File: config.mk
export PLATFORM = ihp-sg13g2
export DESIGN_NAME = ps2_scancode_decoder
export DESIGN_NICKNAME = d
export VERILOG_FILES = /design/src/rtl/ps2_scancode_decoder.sv
export SDC_FILE = /design/constraint.sdc
export NUM_CORES = 1
export LEC_CHECK = 0
export BUFFER_PORTS_ARGS = -buffer_cell sg13g2_buf_2
export CAP_MARGIN = 5
export CELL_PAD_IN_SITES_DETAIL_PLACEMENT = 0
export CELL_PAD_IN_SITES_GLOBAL_PLACEMENT = 1
export CORE_MARGIN = 24
export CORE_UTILIZATION = 52
export DETAILED_ROUTE_END_ITERATION = 7
export HOLD_SLACK_MARGIN = 0.06
export PLACE_DENSITY_LB_ADDON = 0.15
export SETUP_SLACK_MARGIN = 0.3
export SYNTH_ARGS = -nofsm -noshare
export SYNTH_HDL_FRONTEND = slang
export SYNTH_SLANG_ARGS = --single-unit
File: constraint.sdc
create_clock -name clk -period 2.3 [get_ports clk]
set_input_delay 0 -clock clk [delete_from_list [all_inputs] [get_ports clk]]
set_output_delay 0 -clock clk [all_outputs]
set_load 0.005 [all_outputs]
File: src/rtl/ps2_scancode_decoder.sv
// PS/2 Set-2 scan code decoder: prefix FSM, typematic filter, press counter and ASCII FIFO.
// Optional macro KBD_SHIFT_EN enables shift tracking and uppercase letters.
module ps2_scancode_decoder #(
  parameter int unsigned FIFO_DEPTH = 4,
  parameter int unsigned CNT_W      = 8
) (
  input  logic             clk,
  input  logic             rst,
  input  logic             code_valid,
  input  logic [7:0]       code,
  output logic             out_valid,
  output logic [7:0]       out_data,
  input  logic             out_ready,
  output logic             key_down,
  output logic [7:0]       last_make,
  output logic [CNT_W-1:0] press_count,
  output logic             shift_active,
  output logic             overflow
);

  localparam int unsigned PW = (FIFO_DEPTH > 1) ? $clog2(FIFO_DEPTH) : 1;
  localparam int unsigned CW = PW + 1;
  localparam logic [7:0] BRK_CODE = 8'hF0;
  localparam logic [7:0] EXT_CODE = 8'hE0;

  typedef enum logic [1:0] {S_IDLE, S_BRK, S_EXT, S_EXT_BRK} state_e;

  state_e             state_q, state_d;
  logic [7:0]         held_q, held_d;
  logic [7:0]         last_q, last_d;
  logic               key_down_q, key_down_d;
  logic [CNT_W-1:0]   cnt_q, cnt_d;
  logic [7:0]         mem_q [FIFO_DEPTH];
  logic [7:0]         mem_d [FIFO_DEPTH];
  logic [PW-1:0]      wr_q, wr_d, rd_q, rd_d;
  logic [CW-1:0]      fill_q, fill_d;
  logic               valid_q, valid_d;
  logic [7:0]         head_q, head_d;
  logic               ovf_q, ovf_d;
  logic               shift_q, shift_d;

  logic               make_ev, brk_ev, repeat_ev, new_make;
  logic               is_shift_code, upper;
  logic [8:0]         lut;
  logic [7:0]         push_data;
  logic               push, pop, full, wr_en;

  // Lowercase lookup; bit 8 marks a letter so shift can uppercase it.
  function automatic logic [8:0] ascii_lut(input logic [7:0] c);
    logic [8:0] r;
    r = 9'h000;
    unique case (c)
      8'h1C: r = {1'b1, 8'h61}; 8'h32: r = {1'b1, 8'h62}; 8'h21: r = {1'b1, 8'h63};
      8'h23: r = {1'b1, 8'h64}; 8'h24: r = {1'b1, 8'h65}; 8'h2B: r = {1'b1, 8'h66};
      8'h34: r = {1'b1, 8'h67}; 8'h33: r = {1'b1, 8'h68}; 8'h43: r = {1'b1, 8'h69};
      8'h3B: r = {1'b1, 8'h6A}; 8'h42: r = {1'b1, 8'h6B}; 8'h4B: r = {1'b1, 8'h6C};
      8'h3A: r = {1'b1, 8'h6D}; 8'h31: r = {1'b1, 8'h6E}; 8'h44: r = {1'b1, 8'h6F};
      8'h4D: r = {1'b1, 8'h70}; 8'h15: r = {1'b1, 8'h71}; 8'h2D: r = {1'b1, 8'h72};
      8'h1B: r = {1'b1, 8'h73}; 8'h2C: r = {1'b1, 8'h74}; 8'h3C: r = {1'b1, 8'h75};
      8'h2A: r = {1'b1, 8'h76}; 8'h1D: r = {1'b1, 8'h77}; 8'h22: r = {1'b1, 8'h78};
      8'h35: r = {1'b1, 8'h79}; 8'h1A: r = {1'b1, 8'h7A};
      8'h45: r = {1'b0, 8'h30}; 8'h16: r = {1'b0, 8'h31}; 8'h1E: r = {1'b0, 8'h32};
      8'h26: r = {1'b0, 8'h33}; 8'h25: r = {1'b0, 8'h34}; 8'h2E: r = {1'b0, 8'h35};
      8'h36: r = {1'b0, 8'h36}; 8'h3D: r = {1'b0, 8'h37}; 8'h3E: r = {1'b0, 8'h38};
      8'h46: r = {1'b0, 8'h39};
      8'h29: r = {1'b0, 8'h20}; 8'h5A: r = {1'b0, 8'h0D};
      default: r = 9'h000;
    endcase
    return r;
  endfunction

  // Prefix FSM next state
  always_comb begin
    state_d = state_q;
    if (code_valid) begin
      unique case (state_q)
        S_IDLE: begin
          if (code == BRK_CODE)      state_d = S_BRK;
          else if (code == EXT_CODE) state_d = S_EXT;
        end
        S_BRK:   state_d = S_IDLE;
        S_EXT:   state_d = (code == BRK_CODE) ? S_EXT_BRK : S_IDLE;
        default: state_d = S_IDLE;
      endcase
    end
  end

  assign make_ev = code_valid && (state_q == S_IDLE) && (code != BRK_CODE) && (code != EXT_CODE);
  assign brk_ev  = code_valid && (state_q == S_BRK);

  logic [1:0] shift_bits_q, shift_bits_d;
`ifdef KBD_SHIFT_EN
  assign is_shift_code = (code == 8'h12) || (code == 8'h59);
  assign upper         = |shift_bits_q;

  always_comb begin
    shift_bits_d = shift_bits_q;
    if (make_ev && code == 8'h12) shift_bits_d[0] = 1'b1;
    if (make_ev && code == 8'h59) shift_bits_d[1] = 1'b1;
    if (brk_ev && code == 8'h12)  shift_bits_d[0] = 1'b0;
    if (brk_ev && code == 8'h59)  shift_bits_d[1] = 1'b0;
  end
`else
  assign is_shift_code = 1'b0;
  assign upper         = 1'b0;
  assign shift_bits_d  = 2'b00;
`endif
  assign shift_d = |shift_bits_d;

  // Held key tracking and press counting
  always_comb begin
    repeat_ev  = make_ev && key_down_q && (code == held_q);
    new_make   = make_ev && !is_shift_code && !repeat_ev;
    held_d     = held_q;
    last_d     = last_q;
    key_down_d = key_down_q;
    cnt_d      = cnt_q;
    if (new_make) begin
      held_d     = code;
      last_d     = code;
      key_down_d = 1'b1;
      cnt_d      = cnt_q + CNT_W'(1);
    end else if (brk_ev && code == held_q) begin
      key_down_d = 1'b0;
    end
  end

  assign lut       = ascii_lut(code);
  assign push_data = (lut[8] && upper) ? (lut[7:0] - 8'h20) : lut[7:0];
  assign push      = new_make && (push_data != 8'h00);

  // FIFO next state; a pop frees the slot a same-cycle push needs
  always_comb begin
    pop    = valid_q && out_ready;
    full   = (fill_q == CW'(FIFO_DEPTH));
    wr_en  = push && (!full || pop);
    mem_d  = mem_q;
    wr_d   = wr_q;
    rd_d   = rd_q;
    fill_d = fill_q;
    ovf_d  = ovf_q || (push && full && !pop);
    if (wr_en) begin
      mem_d[wr_q] = push_data;
      wr_d        = wr_q + PW'(1);
    end
    if (pop) rd_d = rd_q + PW'(1);
    unique case ({wr_en, pop})
      2'b10:   fill_d = fill_q + CW'(1);
      2'b01:   fill_d = fill_q - CW'(1);
      default: fill_d = fill_q;
    endcase
    valid_d = (fill_d != CW'(0));
    head_d  = mem_d[rd_d];
  end

  always_ff @(posedge clk or negedge rst) begin
    if (!rst) begin
      state_q      <= S_IDLE;
      held_q       <= 8'h00;
      last_q       <= 8'h00;
      key_down_q   <= 1'b0;
      cnt_q        <= '0;
      wr_q         <= '0;
      rd_q         <= '0;
      fill_q       <= '0;
      valid_q      <= 1'b0;
      head_q       <= 8'h00;
      ovf_q        <= 1'b0;
      shift_q      <= 1'b0;
      shift_bits_q <= 2'b00;
      for (int i = 0; i < int'(FIFO_DEPTH); i++) mem_q[i] <= 8'h00;
    end else begin
      state_q      <= state_d;
      held_q       <= held_d;
      last_q       <= last_d;
      key_down_q   <= key_down_d;
      cnt_q        <= cnt_d;
      wr_q         <= wr_d;
      rd_q         <= rd_d;
      fill_q       <= fill_d;
      valid_q      <= valid_d;
      head_q       <= head_d;
      ovf_q        <= ovf_d;
      shift_q      <= shift_d;
      shift_bits_q <= shift_bits_d;
      mem_q        <= mem_d;
    end
  end

  assign out_valid    = valid_q;
  assign out_data     = head_q;
  assign key_down     = key_down_q;
  assign last_make    = last_q;
  assign press_count  = cnt_q;
  assign shift_active = shift_q;
  assign overflow     = ovf_q;

endmodule

# Yosys cells after proc, flatten, opt, wreduce, memory -nomap -nowiden
# Memories as Yosys holds them, arrays and structs flattened.
# Index checks and enable logic that the tools add are counted.
[totals]
ff_bits = 68
input_bits = 12
romBits = 1024
elab_cells = 76
n_memories = 1
[op_classes]
eq_ne = 11
n_addsub = 5
order_cmp = 3
n_reduce_logical = 24
mux = 16
n_bitwise = 2
[memory_table]
columns = ["memory", "depth", "word_bits", "read_ports", "rd_ports_with_merged_regs", "write_ports", "line_no", "rtl"]
rows = [
  ["(no name shown)", 128, 8, 1, 0, 0, "52", "unique case (c)"],
]
[op_table]
columns = ["op", "count"]
rows = [
  ["bitwise mux 32 bit", 1],
  ["2-to-1 mux 32 bit", 1],
  ["2-to-1 mux 8 bit", 4],
  ["binary-select mux 8 bit (select 2 bit)", 1],
  ["demux 8 bit (select 2 bit)", 1],
  ["equality test 8 bit, second input constant", 2],
  ["!= test 8 bit, second input constant", 2],
  ["logical AND 1 bit", 14],
  ["adder 8 x 1 -> 8 bit, second input constant", 1],
  ["equality test 8 bit", 1],
  ["2-to-1 mux 2 bit", 4],
  ["nonzero test 8 bit", 1],
  ["greater-or-equal comparator 3 bit, second input constant", 2],
  ["inverter 2 -> 3 bit", 2],
  ["one-hot mux 3 bit (2 select lines)", 1],
  ["adder 2 x 1 -> 2 bit, second input constant", 2],
  ["equality test 2 x 1 -> 1 bit, second input constant", 2],
  ["equality test 2 bit, second input constant", 2],
  ["one-hot mux 2 bit (2 select lines)", 1],
  ["adder 3 x 1 -> 3 bit, second input constant", 1],
  ["equality test 3 bit, second input constant", 1],
  ["zero test 1 bit", 3],
  ["< comparator 3 x 1 -> 1 bit, second input constant", 1],
  ["!= test 3 bit, second input constant", 1],
  ["7 further kinds", 9],
]

# Longest topological paths before layout
# Gate-level depths: netlist of the first run.
[logic_depth]
ltp_word = 14
mapped_depth = 11
depth_no_buf = 8

# Worst setup path before layout of the first run
# Ideal clock, no wire load.
[synth_timing]
kind = "reg-to-reg"
from = "register valid_q, in the netlist out_valid"
to = "register head_q[4], in the netlist out_data[4]"
t_required_ns = 2.175
path_slack_ns = 0.867
path_stages_with_launch = 9
arrival_time_ns = 1.309
path_cell_list = "dfrbpq_1 nand2_1 and3_1 buf_1 nor3_1 nand3_1 a21oi_2 mux2_1 mux4_1"
[synth_lines]
columns = ["item", "line_no", "rtl"]
rows = [
  ["start: declaration", "37", "logic valid_q, valid_d;"],
  ["start signal: assignment", "181", "valid_q <= valid_d;"],
  ["end signal: assignment", "167", "head_q <= 8'h00;"],
  ["end signal: assignment", "182", "head_q <= head_d;"],
  ["end: declaration", "38", "logic [7:0] head_q, head_d;"],
]

==> results.md, run 1 <==
- Cell area after layout: 7769 um2
- Failing checks: fanout limit
- Maxcap violations: 0
- P per Cell Area: 515.6 nW/um2
- Worst-path clk slew: 0.03 ns
- Most frequent CP cell: buf_2
- CTS max path bufs: 2
- RSZ-0062 raised after global routing: false
- CORE AREA: 12370 um2
- Tap cells: 0
- Comb power frac: 0.230
- Total Routing Usage GR: 0.06738
- Slew HR: 0.7849
- Post-Syn Area: 6643 um2
- Share of cells above drive strength 1: 0.1548
- Commonest register cell after synthesis: dfrbpq_1
- Syn_area_per_cell: 18.45 um2
- Via count: 2978
- Avg WL per Cell: 26.66 um
- Total grt overflow: 0
- Global-route wire length before repair: 19990 um
- Setup Skew: 0.002965 ns
- Fmax: 529.0 MHz
- Static Leakage: 0.3325 uW
- FP Rows: 29
- Drt total wl: 12400 um
- Cell Int Power: 3157 uW
- Initial Util: 0.5372
- Routability cong.: 0.5022
- Pins over their fanout limit: 1
- Net count, final: 467
- Required time of the critical path: 2.51 ns
- CP max FO: 8
- Filler instances: 630
- Startpoint Class: input port
- Routed Antenna Nets: 0
- Drt pass-1 iters: 4
- Antenna fix cells: 0
- Multi-input gate area: 2990 um2
- Critical Path AT: 2.10 ns
- Synth top cells by count: dfrbpq_1, o21ai_1, mux2_1
- Worst vdd ir: 0.004542 V
- Critical path's largest stage delay: 0.35 ns
- Vias in the first global route: 3062
- Worst setup path class: input port to flip-flop
- Area contributors post-synth: dfrbpq_1, mux2_1, o21ai_1, mux4_1, xor2_1
- Synth Instances: 360
- Top cell type's share of synthesized area: 0.5015
- Final worst setup slack: 0.4097 ns
- Clock share of power: 0.218
- Tightest Hold Check Type: input port to flip-flop
- Post-Syn Nets: 372
- Setup violations, final: 0
- Vert. Die Dim: 161.0 um
- Num ports: 40
- Sequential Power Share: 0.552
- Die W: 161.0 um
- Post-synthesis sequential area ratio: 0.5015
- Largest net degree at the start of global routing: 17
- #FFs+latches synth: 68
- Worst r2r src: last_make[4]$_DFFE_PN0P_
- H-tree levels: 4
- Die area: 25930 um2
- P&R area growth vs syn: 16.96%
- Area leader, netlist: dfrbpq_1
- Dpl cells: 418
- Least-Margin Pin Slew: 0.5394 ns
- Run status: finished, violations left
- Final max-slew violation count: 0
- Hold Path Origin: out_ready
- Most frequent cell after synthesis: dfrbpq_1
- Synth Warn #: 1
- DRT iter0 DRCs: 204
- Hold Vio Cnt, Final: 0
- Clock sink count: 68
- Seq. cell area: 3331 um2
- Finished Layout Cells: 465
- Crit. End Element: flip-flop
- Setup total negative slack: 0 ns
- CP Launch Point: code[3]
- Buffers on Ports: 38
- Psw: 848.4 uW
- Crit share post-route: 0.8219
- Crit-path slowest cell: dlygate4sd3_1
- DP Worst Slack: 0.4002 ns
- Post-DP Area: 7073 um2
- Unique masters post-synth: 36
- Dpl hpwl: 9308 um
- Util after Layout: 0.6283
- Antenna violations before repair: 0
- Switch share: 0.2118
- Worst skew pair latency: 0.33 ns
- TritonCTS clock tree: built
- CTS buffer count: 17
- Final min period: 1.890 ns
- Root Buffer: buf_4
- # DRC: 0
- Vias per Instance: 6.404
- CP cell instances: dlygate4sd3_1 > buf_2 > buf_2 > buf_2 > o21ai_1 > a21oi_1 > nor2_1 > or4_1 > a21oi_2 > nand3_1 > buf_2 > mux2_1 > mux4_1
cell type report:
type,instances,share of cell area
sequential,68,0.4288
multi-input combinational,253,0.3849
timing repair buffer,99,0.1161
clock buffer,17,0.05044
inverter,15,0.01051
clock inverter,12,0.008407
tie,1,0.0009341
layout by cell type (no fill, tap or decap), types with 8 or more instances in the layout:
| master | instances |
|---|---|
| nor3_1 | 15 |
| buf_8 | 18 |
| dfrbpq_1 | 68 |
| inv_1 | 27 |
| xor2_1 | 13 |
| buf_1 | 46 |
| a21oi_1 | 12 |
| nand2b_1 | 12 |
| a22oi_1 | 9 |
| xnor2_1 | 9 |
| mux2_1 | 30 |
| nor2_1 | 16 |
| o21ai_1 | 33 |
| buf_2 | 43 |
| nand2_1 | 21 |
| nand3_1 | 15 |
| nor2b_1 | 9 |
| dlygate4sd3_1 | 8 |
metal layers:
layer	up-vias	wire length (um)	share of wire	GRT usage
Metal1	1527	-	-	-
Metal2	1383	6653	0.54	0.1725
Metal3	68	5409	0.44	0.1046
Metal5	-	0	0	0
Metal4	0	335	0.027	0
power groups by stage:
stage / registers [uW] / logic [uW] / clock network, uW
finish: 2210 / 920 / 874
global route: 2240 / 1010 / 946
CTS: 2220 / 922 / 888
detailed placement: 2230 / 911 / 0
global placement: 2230 / 897 / 0
floorplan: 2200 / 655 / 0
sequential cells by signal, summed over array words and instances (netlist names):
signal and cells:
mem_q 32, last_make 8, wr_q 2, out_data 8
fill_q 3, press_count 8, out_valid 1, key_down 1
rd_q 2, overflow 1, state_q 2
final timing paths:
path / end / slack, ns / cells after the start
min in group asynchronous: mem_q[6]$_DFF_PN0_ / 0.21 / 2
hold reg to reg: mem_q[15]$_DFF_PN0_ / 0.27 / 1
max in group asynchronous: mem_q[19]$_DFF_PN0_ / 1.32 / 5
hold / removal: out_valid$_DFF_PN0_ / 0.13 / 5
setup / recovery: out_data[3]$_DFF_PN0_ / 0.41 / 13
setup reg to reg: out_data[2]$_DFF_PN0_ / 0.63 / 9
metrics by stage:
step | power (uW) | hold WS (ns)
final | 4006 | 0.1258
after global routing | 4194 | 0.1569
after CTS | 4026 | 0.1158
after detailed placement | 3140 | 0.1628
after global placement | 3123 | 0.1626
after floorplan | 2858 | 0.07382
critical path: cells and delay by family:
family / cells / cell delay [ns]
mux: 2 / 0.35
simple gates: 3 / 0.51
buf+inv: 5 / 0.92
compound gates: 3 / 0.30
kinds of logic (layout without fill, tap and decap cells):
kind of cell | Yosys count | in the layout | synth area share
AO/OA/AOI/OAI | 69 | 69 | 0.1073
other | 1 | 1 | 0.001093
buffers and inverters | 38 | 143 | 0.04726
AND/OR/NAND/NOR | 125 | 125 | 0.1726
multiplexers | 37 | 37 | 0.1221
flip-flops | 68 | 68 | 0.5015
XOR/XNOR | 22 | 22 | 0.04808
what timing repair did:
item,in CTS,in global routing
gates resized for setup,0,1
setup buffers,0,10
hold endpoints to repair,18,0
setup endpoints to repair,0,8
hold buffers,8,0
(Power assumes the default switching activity.)
==> run 2, diff against run 1 <==
--- a/config.mk
+++ b/config.mk
@@ -10,7 +10,7 @@
 export CELL_PAD_IN_SITES_DETAIL_PLACEMENT = 0
 export CELL_PAD_IN_SITES_GLOBAL_PLACEMENT = 1
 export CORE_MARGIN = 24
-export CORE_UTILIZATION = 52
+export CORE_UTILIZATION = 44
 export DETAILED_ROUTE_END_ITERATION = 7
 export HOLD_SLACK_MARGIN = 0.06
 export PLACE_DENSITY_LB_ADDON = 0.15
==> constraint.sdc (replaced) <==
create_clock -name clk -period 1.65 [get_ports clk]
set_input_delay 0 -clock clk [delete_from_list [all_inputs] [get_ports clk]]
set_output_delay 0 -clock clk [all_outputs]
set_load 0.005 [all_outputs]
==> run 2 against run 1 <==
The run still ends with fanout limit unresolved. Hold slack worse by 0.031 ns. Sequential cell count unchanged. Final cell count up 13%. Combinational power up 59%. Global-route usage down 0.23 points. Non-clock buffer count up 62. First-iteration DRC count down 28%. Wire length up 10%. Critical endpoint is now out_data[2]$_DFF_PN0_.
==> results.md, run 2 (same netlist as run 1, synthesis figures left out) <==
- Final min period: 1.481 ns
- Hold Vio Cnt, Final: 0
- Die W: 170.9 um
- P per Cell Area: 680.7 nW/um2
- Largest net degree at the start of global routing: 17
- Total Routing Usage GR: 0.06505
- Final max-slew violation count: 0
- Top reg by flops: mem_q
- H-tree levels: 4
- WHS Path Cells: 4
- CTS max path bufs: 2
- Root Buffer: buf_4
- Share of cells above drive strength 1: 0.2220
- Vert. Die Dim: 170.9 um
- Num ports: 40
- Least-Margin Pin Slew: 0.5209 ns
- CTS buffer count: 17
- Initial Util: 0.4631
- Routed Antenna Nets: 0
- Via count: 3214
- RSZ-0062 raised after global routing: true
- Drt total wl: 13690 um
- Critical Path AT: 1.67 ns
- FP Rows: 31
- Worst vdd ir: 0.01104 V
- Run status: finished, violations left
- Setup total negative slack: 0 ns
- Reg2reg end: out_data[2]$_DFF_PN0_
- Fmax: 675.4 MHz
- Static Leakage: 0.4179 uW
- Setup Skew: 0.005677 ns
- Crit share post-route: 0.8973
- Crit-path slowest cell: dfrbpq_2
- CP max FO: 7
- Required time of the critical path: 1.84 ns
- Dpl hpwl: 9881 um
- Antenna fix cells: 0
- Worst-path clk slew: 0.03 ns
- R2r setup slk: 0.17 ns
- Failing checks: fanout limit
- Routability cong.: 0.5131
- Avg WL per Cell: 25.97 um
- Hold endpoint: last_make[3]$_DFFE_PN0P_
- CP cell instances: xor2_1 > nor4_1 > nand4_1 > buf_2 > buf_1 > nand3_1 > a21oi_2 > buf_8 > mux2_1 > nor3_2 > nor4_2
- Worst skew pair latency: 0.33 ns
- Commonest cells after routing, fill and taps aside: buf_1, dfrbpq_1, buf_2, o21ai_1, mux2_1
- Total grt overflow: 0
- Maxcap violations: 0
- Antenna violations before repair: 0
- # DRC: 0
- Slew HR: 0.7923
- CORE AREA: 14340 um2
- Tap cells: 0
- Worst r2r src: last_make[7]$_DFFE_PN0P_
- Hold Path Origin: code[3]
- Crit. End Element: flip-flop
- Buffers on Ports: 38
- Pins over their fanout limit: 1
- Critical path's largest stage delay: 0.19 ns
- Commonest non-fill, non-tap cell in the layout: buf_1
- Net count, final: 529
- Startpoint Class: flip-flop
- Die area: 29200 um2
- Worst setup path class: flip-flop to flip-flop
- Clock sink count: 68
- Setup violations, final: 0
- Vias per Instance: 6.099
- Vias in the first global route: 3323
- Worst reg-to-reg path cell count: 11
- WHS: 0.09511 ns
- Global-route wire length before repair: 21490 um
- TritonCTS clock tree: built
- DRT iter0 DRCs: 147
- Tightest Hold Check Type: input port to flip-flop
- Max reg flops: 32
- Drt pass-1 iters: 4
- P&R area growth vs syn: 28.22%
## run 2: cell count changes in the layout (fill, tap and decap cells not counted), moves of 3 or more
cell	delta
nor4_1	-3
buf_1	+43
nand2_2	+4
buf_2	+7
dfrbpq_2	+10
nand2_1	-4
buf_8	+11
nor4_2	+3
nor3_2	+3
dfrbpq_1	-10
nor3_1	-3
## run 2: metal layers
layer / part of all wire / vias up / routed length, um / track usage
Metal1: - / 1660 / - / -
Metal2: 0.51 / 1486 / 7035 / 0.1571
Metal3: 0.47 / 64 / 6377 / 0.1076
Metal4: 0.019 / 4 / 261 / 0.0006217
Metal5: 0.00080 / - / 11 / 0
## run 2: how the worst max path moves through the flow
stage,endpoint,depth (start not counted),slack (ns),start
finish,out_data[2]$_DFF_PN0_,11,0.17,last_make[7]$_DFFE_PN0P_
global route,out_data[4]$_DFF_PN0_,10,0.05,last_make[2]$_DFFE_PN0P_
CTS,out_data[4]$_DFF_PN0_,10,0.20,last_make[3]$_DFFE_PN0P_
detailed placement,out_data[1]$_DFF_PN0_,11,0.05,code[1]
global placement,out_data[4]$_DFF_PN0_,11,0.05,code[1]
floorplan,out_data[4]$_DFF_PN0_,10,0.29,last_make[7]$_DFFE_PN0P_
## run 2: final cells by class
cell class,instances,area (um2)
fill,771,5826
sequential,68,3349
multi-input combinational,253,3070
timing repair buffer,161,1550
clock inverter,12,65.32
inverter,15,83.46
tie,1,7.258
clock buffer,17,391.9
## run 2: report_power, final
group	switching, uW	internal (uW)
clock network	485	751
registers	180	2920
logic	610	852
total	1280	4520
## run 2: what timing repair did
action	4_1_cts	5_1_grt
setup endpoints to repair	21	35
setup buffers	27	20
hold buffers	7	0
resized for setup	22	19
pin swaps	13	13
hold endpoints to repair	11	0
## run 2: per-stage QoR
stage / total power, uW / utilization / instances / instance area, um2 / setup slack [ns]
final: 5798 / 0.5938 / 527 / 8517 / 0.1695
after detailed placement: 4438 / 0.5158 / 444 / 7397 / 0.05274
after global routing: 6065 / 0.5938 / 527 / 8517 / 0.05057
after floorplan: 3988 / - / 360 / 6653 / 0.2926
after global placement: 4422 / 0.5158 / 444 / 7397 / 0.04578
after CTS: 5768 / 0.5766 / 507 / 8270 / 0.1974
## run 2: critical path, delay by kind of cell, from the launching register on
kind | cells | cell delay [ns]
AND/OR/NAND/NOR | 5 | 0.52
buffers and inverters | 3 | 0.32
flip-flops | 1 | 0.19
multiplexers | 1 | 0.15
XOR/XNOR | 1 | 0.10
AO/OA/AOI/OAI | 1 | 0.06
==> run 3, diff against run 2 <==
--- a/config.mk
+++ b/config.mk
@@ -5,14 +5,14 @@
 export SDC_FILE = /design/constraint.sdc
 export NUM_CORES = 1
 export LEC_CHECK = 0
-export BUFFER_PORTS_ARGS = -buffer_cell sg13g2_buf_2
 export CAP_MARGIN = 5
 export CELL_PAD_IN_SITES_DETAIL_PLACEMENT = 0
 export CELL_PAD_IN_SITES_GLOBAL_PLACEMENT = 1
 export CORE_MARGIN = 24
-export CORE_UTILIZATION = 44
+export CORE_UTILIZATION = 46
 export DETAILED_ROUTE_END_ITERATION = 7
-export HOLD_SLACK_MARGIN = 0.06
+export DONT_BUFFER_PORTS = 1
+export HOLD_SLACK_MARGIN = 0.1
 export PLACE_DENSITY_LB_ADDON = 0.15
 export SETUP_SLACK_MARGIN = 0.3
 export SYNTH_ARGS = -nofsm -noshare
==> run 3 against run 2 <==
The flow still finishes with violations (fanout limit). First-iteration DRC count rose by 24%. Global-route usage fell by 0.17 points. Hold slack improved by 0.014 ns. Count of clock-buffer cells in the layout rose by 3.
==> results.md, run 3 (same netlist as run 1, synthesis figures left out) <==
- Die area: 28280 um2
- Drt total wl: 12920 um
- Critical path's largest stage delay: 0.20 ns
- Avg WL per Cell: 29.36 um
- RSZ-0062 raised after global routing: true
- Worst r2r src: last_make[1]$_DFFE_PN0P_
- Tap cells: 0
- Root Buffer: buf_4
- Critical Path AT: 1.69 ns
- Filler instances: 728
- Cell Int Power: 4394 uW
- Worst Path Buf+Inv: 2
- Num ports: 40
- Antenna violations before repair: 0
- Post-DP Area: 6595 um2
- Final max-slew violation count: 0
- Util after Layout: 0.5637
- Worst setup path class: flip-flop to flip-flop
- Dpl hpwl: 8169 um
- FP Rows: 31
- Worst skew pair latency: 0.34 ns
- Setup Skew: 0.01135 ns
- Vias per Instance: 6.441
- Startpoint Class: flip-flop
- Routability cong.: 0.4883
- Hold endpoint: key_down$_DFFE_PN0P_
- Slew HR: 0.8442
- Sequential Power Share: 0.561
- Die W: 168.2 um
- Tightest Hold Check Type: input port to flip-flop
- CP max FO: 7
- Antenna fix cells: 0
- Switch share: 0.2128
- Clock sink count: 68
- R2r setup slk: 0.17 ns
- Setup total negative slack: 0 ns
- Routed Antenna Nets: 0
- Worst vdd ir: 0.006014 V
- Setup violations, final: 0
- Failing checks: fanout limit
- Pins over their fanout limit: 2
- Commonest cells after routing, fill and taps aside: dfrbpq_1, o21ai_1, mux2_1, buf_1, inv_1
- Vert. Die Dim: 168.2 um
- Cell area after layout: 7927 um2
- P per Cell Area: 704.2 nW/um2
- Drt pass-1 iters: 4
- Multi-input gate area: 3090 um2
- H-tree levels: 4
- Seq. cell area: 3344 um2
- P&R area growth vs syn: 19.34%
- Run status: finished, violations left
- CORE AREA: 14060 um2
- CP cell instances: xor2_1 > nor4_2 > nand4_1 > buf_2 > nand3b_1 > a21oi_2 > nand3_1 > buf_8 > mux2_1 > mux4_1
- Psw: 1188 uW
- DRT iter0 DRCs: 183
- # DRC: 0
- Top reg by flops: mem_q
- Commonest non-fill, non-tap cell in the layout: dfrbpq_1
- Total grt overflow: 0
- Net count, final: 439
- CTS max path bufs: 2
- Critical path's top delay family: simple AND/OR/NAND/NOR gates
- Total Routing Usage GR: 0.06339
- Fmax: 673.6 MHz
- WHS Path Cells: 6
- TritonCTS clock tree: built
- Via count: 2834
- Required time of the critical path: 1.86 ns
- Share of cells above drive strength 1: 0.1568
- Hold Vio Cnt, Final: 0
- Comb power frac: 0.215
- Finished Layout Cells: 440
- Static Leakage: 0.4411 uW
- Least-Margin Pin Slew: 0.3906 ns
- Worst-path clk slew: 0.03 ns
- Hold Path Origin: code[0]
- Crit. End Element: flip-flop
- Initial Util: 0.4724
- Buffers on Ports: 0
- Clock share of power: 0.224
- Vias in the first global route: 3002
- Largest net degree at the start of global routing: 69
- Crit share post-route: 0.8997
- Maxcap violations: 0
- Final min period: 1.484 ns
- CTS buffer count: 17
- Dpl cells: 360
- Global-route wire length before repair: 20390 um
- Max reg flops: 32
- Crit-path slowest cell: dfrbpq_2
- Reg2reg end: out_data[4]$_DFF_PN0_
- Worst reg-to-reg path cell count: 10
[run 3: cell types whose count changed in the layout (fill, tap and decap cells not counted), sizes merged]
cell         previous run  this run
buf                   171        66
dlygate4sd3             7        25
[run 3: per-layer routing]
metal,track usage,vias to the layer above,routed length [um]
Metal2,0.1480,1304,6489
Metal5,0,-,0
Metal1,-,1483,-
Metal4,0.001423,0,273
Metal3,0.1083,47,6155
[run 3: power groups by stage]
stage,combinational [uW],clock (uW),sequential (uW)
floorplan,914,0,3070
global route,1300,1350,3180
CTS,1150,1270,3140
detailed placement,1060,0,3150
global placement,1040,0,3150
finish,1200,1250,3130
[run 3: stage by stage]
step	worst slack, ns	hold slack (ns)	power (uW)
after floorplan	0.2926	0.07382	3988
final	0.1655	0.1091	5582
after global routing	0.02972	0.1266	5830
after global placement	0.07164	0.07721	4189
after CTS	0.1945	-0.2156	5566
after detailed placement	0.03902	0.07706	4204
[run 3: worst reg2reg max path, delay by kind of cell, from the launching register on]
family / cells / stage delay [ns]
DFF: 1 / 0.20
buffers and inverters: 2 / 0.24
and+or+nand+nor: 4 / 0.36
muxes: 2 / 0.33
xor gates and xnor gates: 1 / 0.13
AOI/OAI and AO/OA: 1 / 0.09
[run 3: worst max path at each step]
stage	start	end	slack [ns]	cells after the start
2_1_floorplan	last_make[7]$_DFFE_PN0P_	out_data[4]$_DFF_PN0_	0.29	10
3_3_place_gp	last_make[7]$_DFFE_PN0P_	out_data[2]$_DFF_PN0_	0.07	10
3_5_place_dp	last_make[5]$_DFFE_PN0P_	out_data[1]$_DFF_PN0_	0.04	10
4_1_cts	last_make[3]$_DFFE_PN0P_	out_data[4]$_DFF_PN0_	0.19	10
5_1_grt	last_make[1]$_DFFE_PN0P_	out_data[4]$_DFF_PN0_	0.03	10
6_report	last_make[1]$_DFFE_PN0P_	out_data[4]$_DFF_PN0_	0.17	10
[run 3: cell type report]
class	instances	area share
flip-flops and latches	68	0.4218
repair buffers	71	0.1167
tie cells	1	0.0009155
inverters	15	0.01030
clock inverters	12	0.008240
multi-input cells	253	0.3898
clock buffers	20	0.05219
[run 3: what timing repair did]
action	in CTS	in global routing
pin swaps	11	9
setup buffers	16	6
resized for setup	32	12
hold endpoints to repair	120	68
cloned	0	0
hold buffers	24	2
setup endpoints to repair	28	42
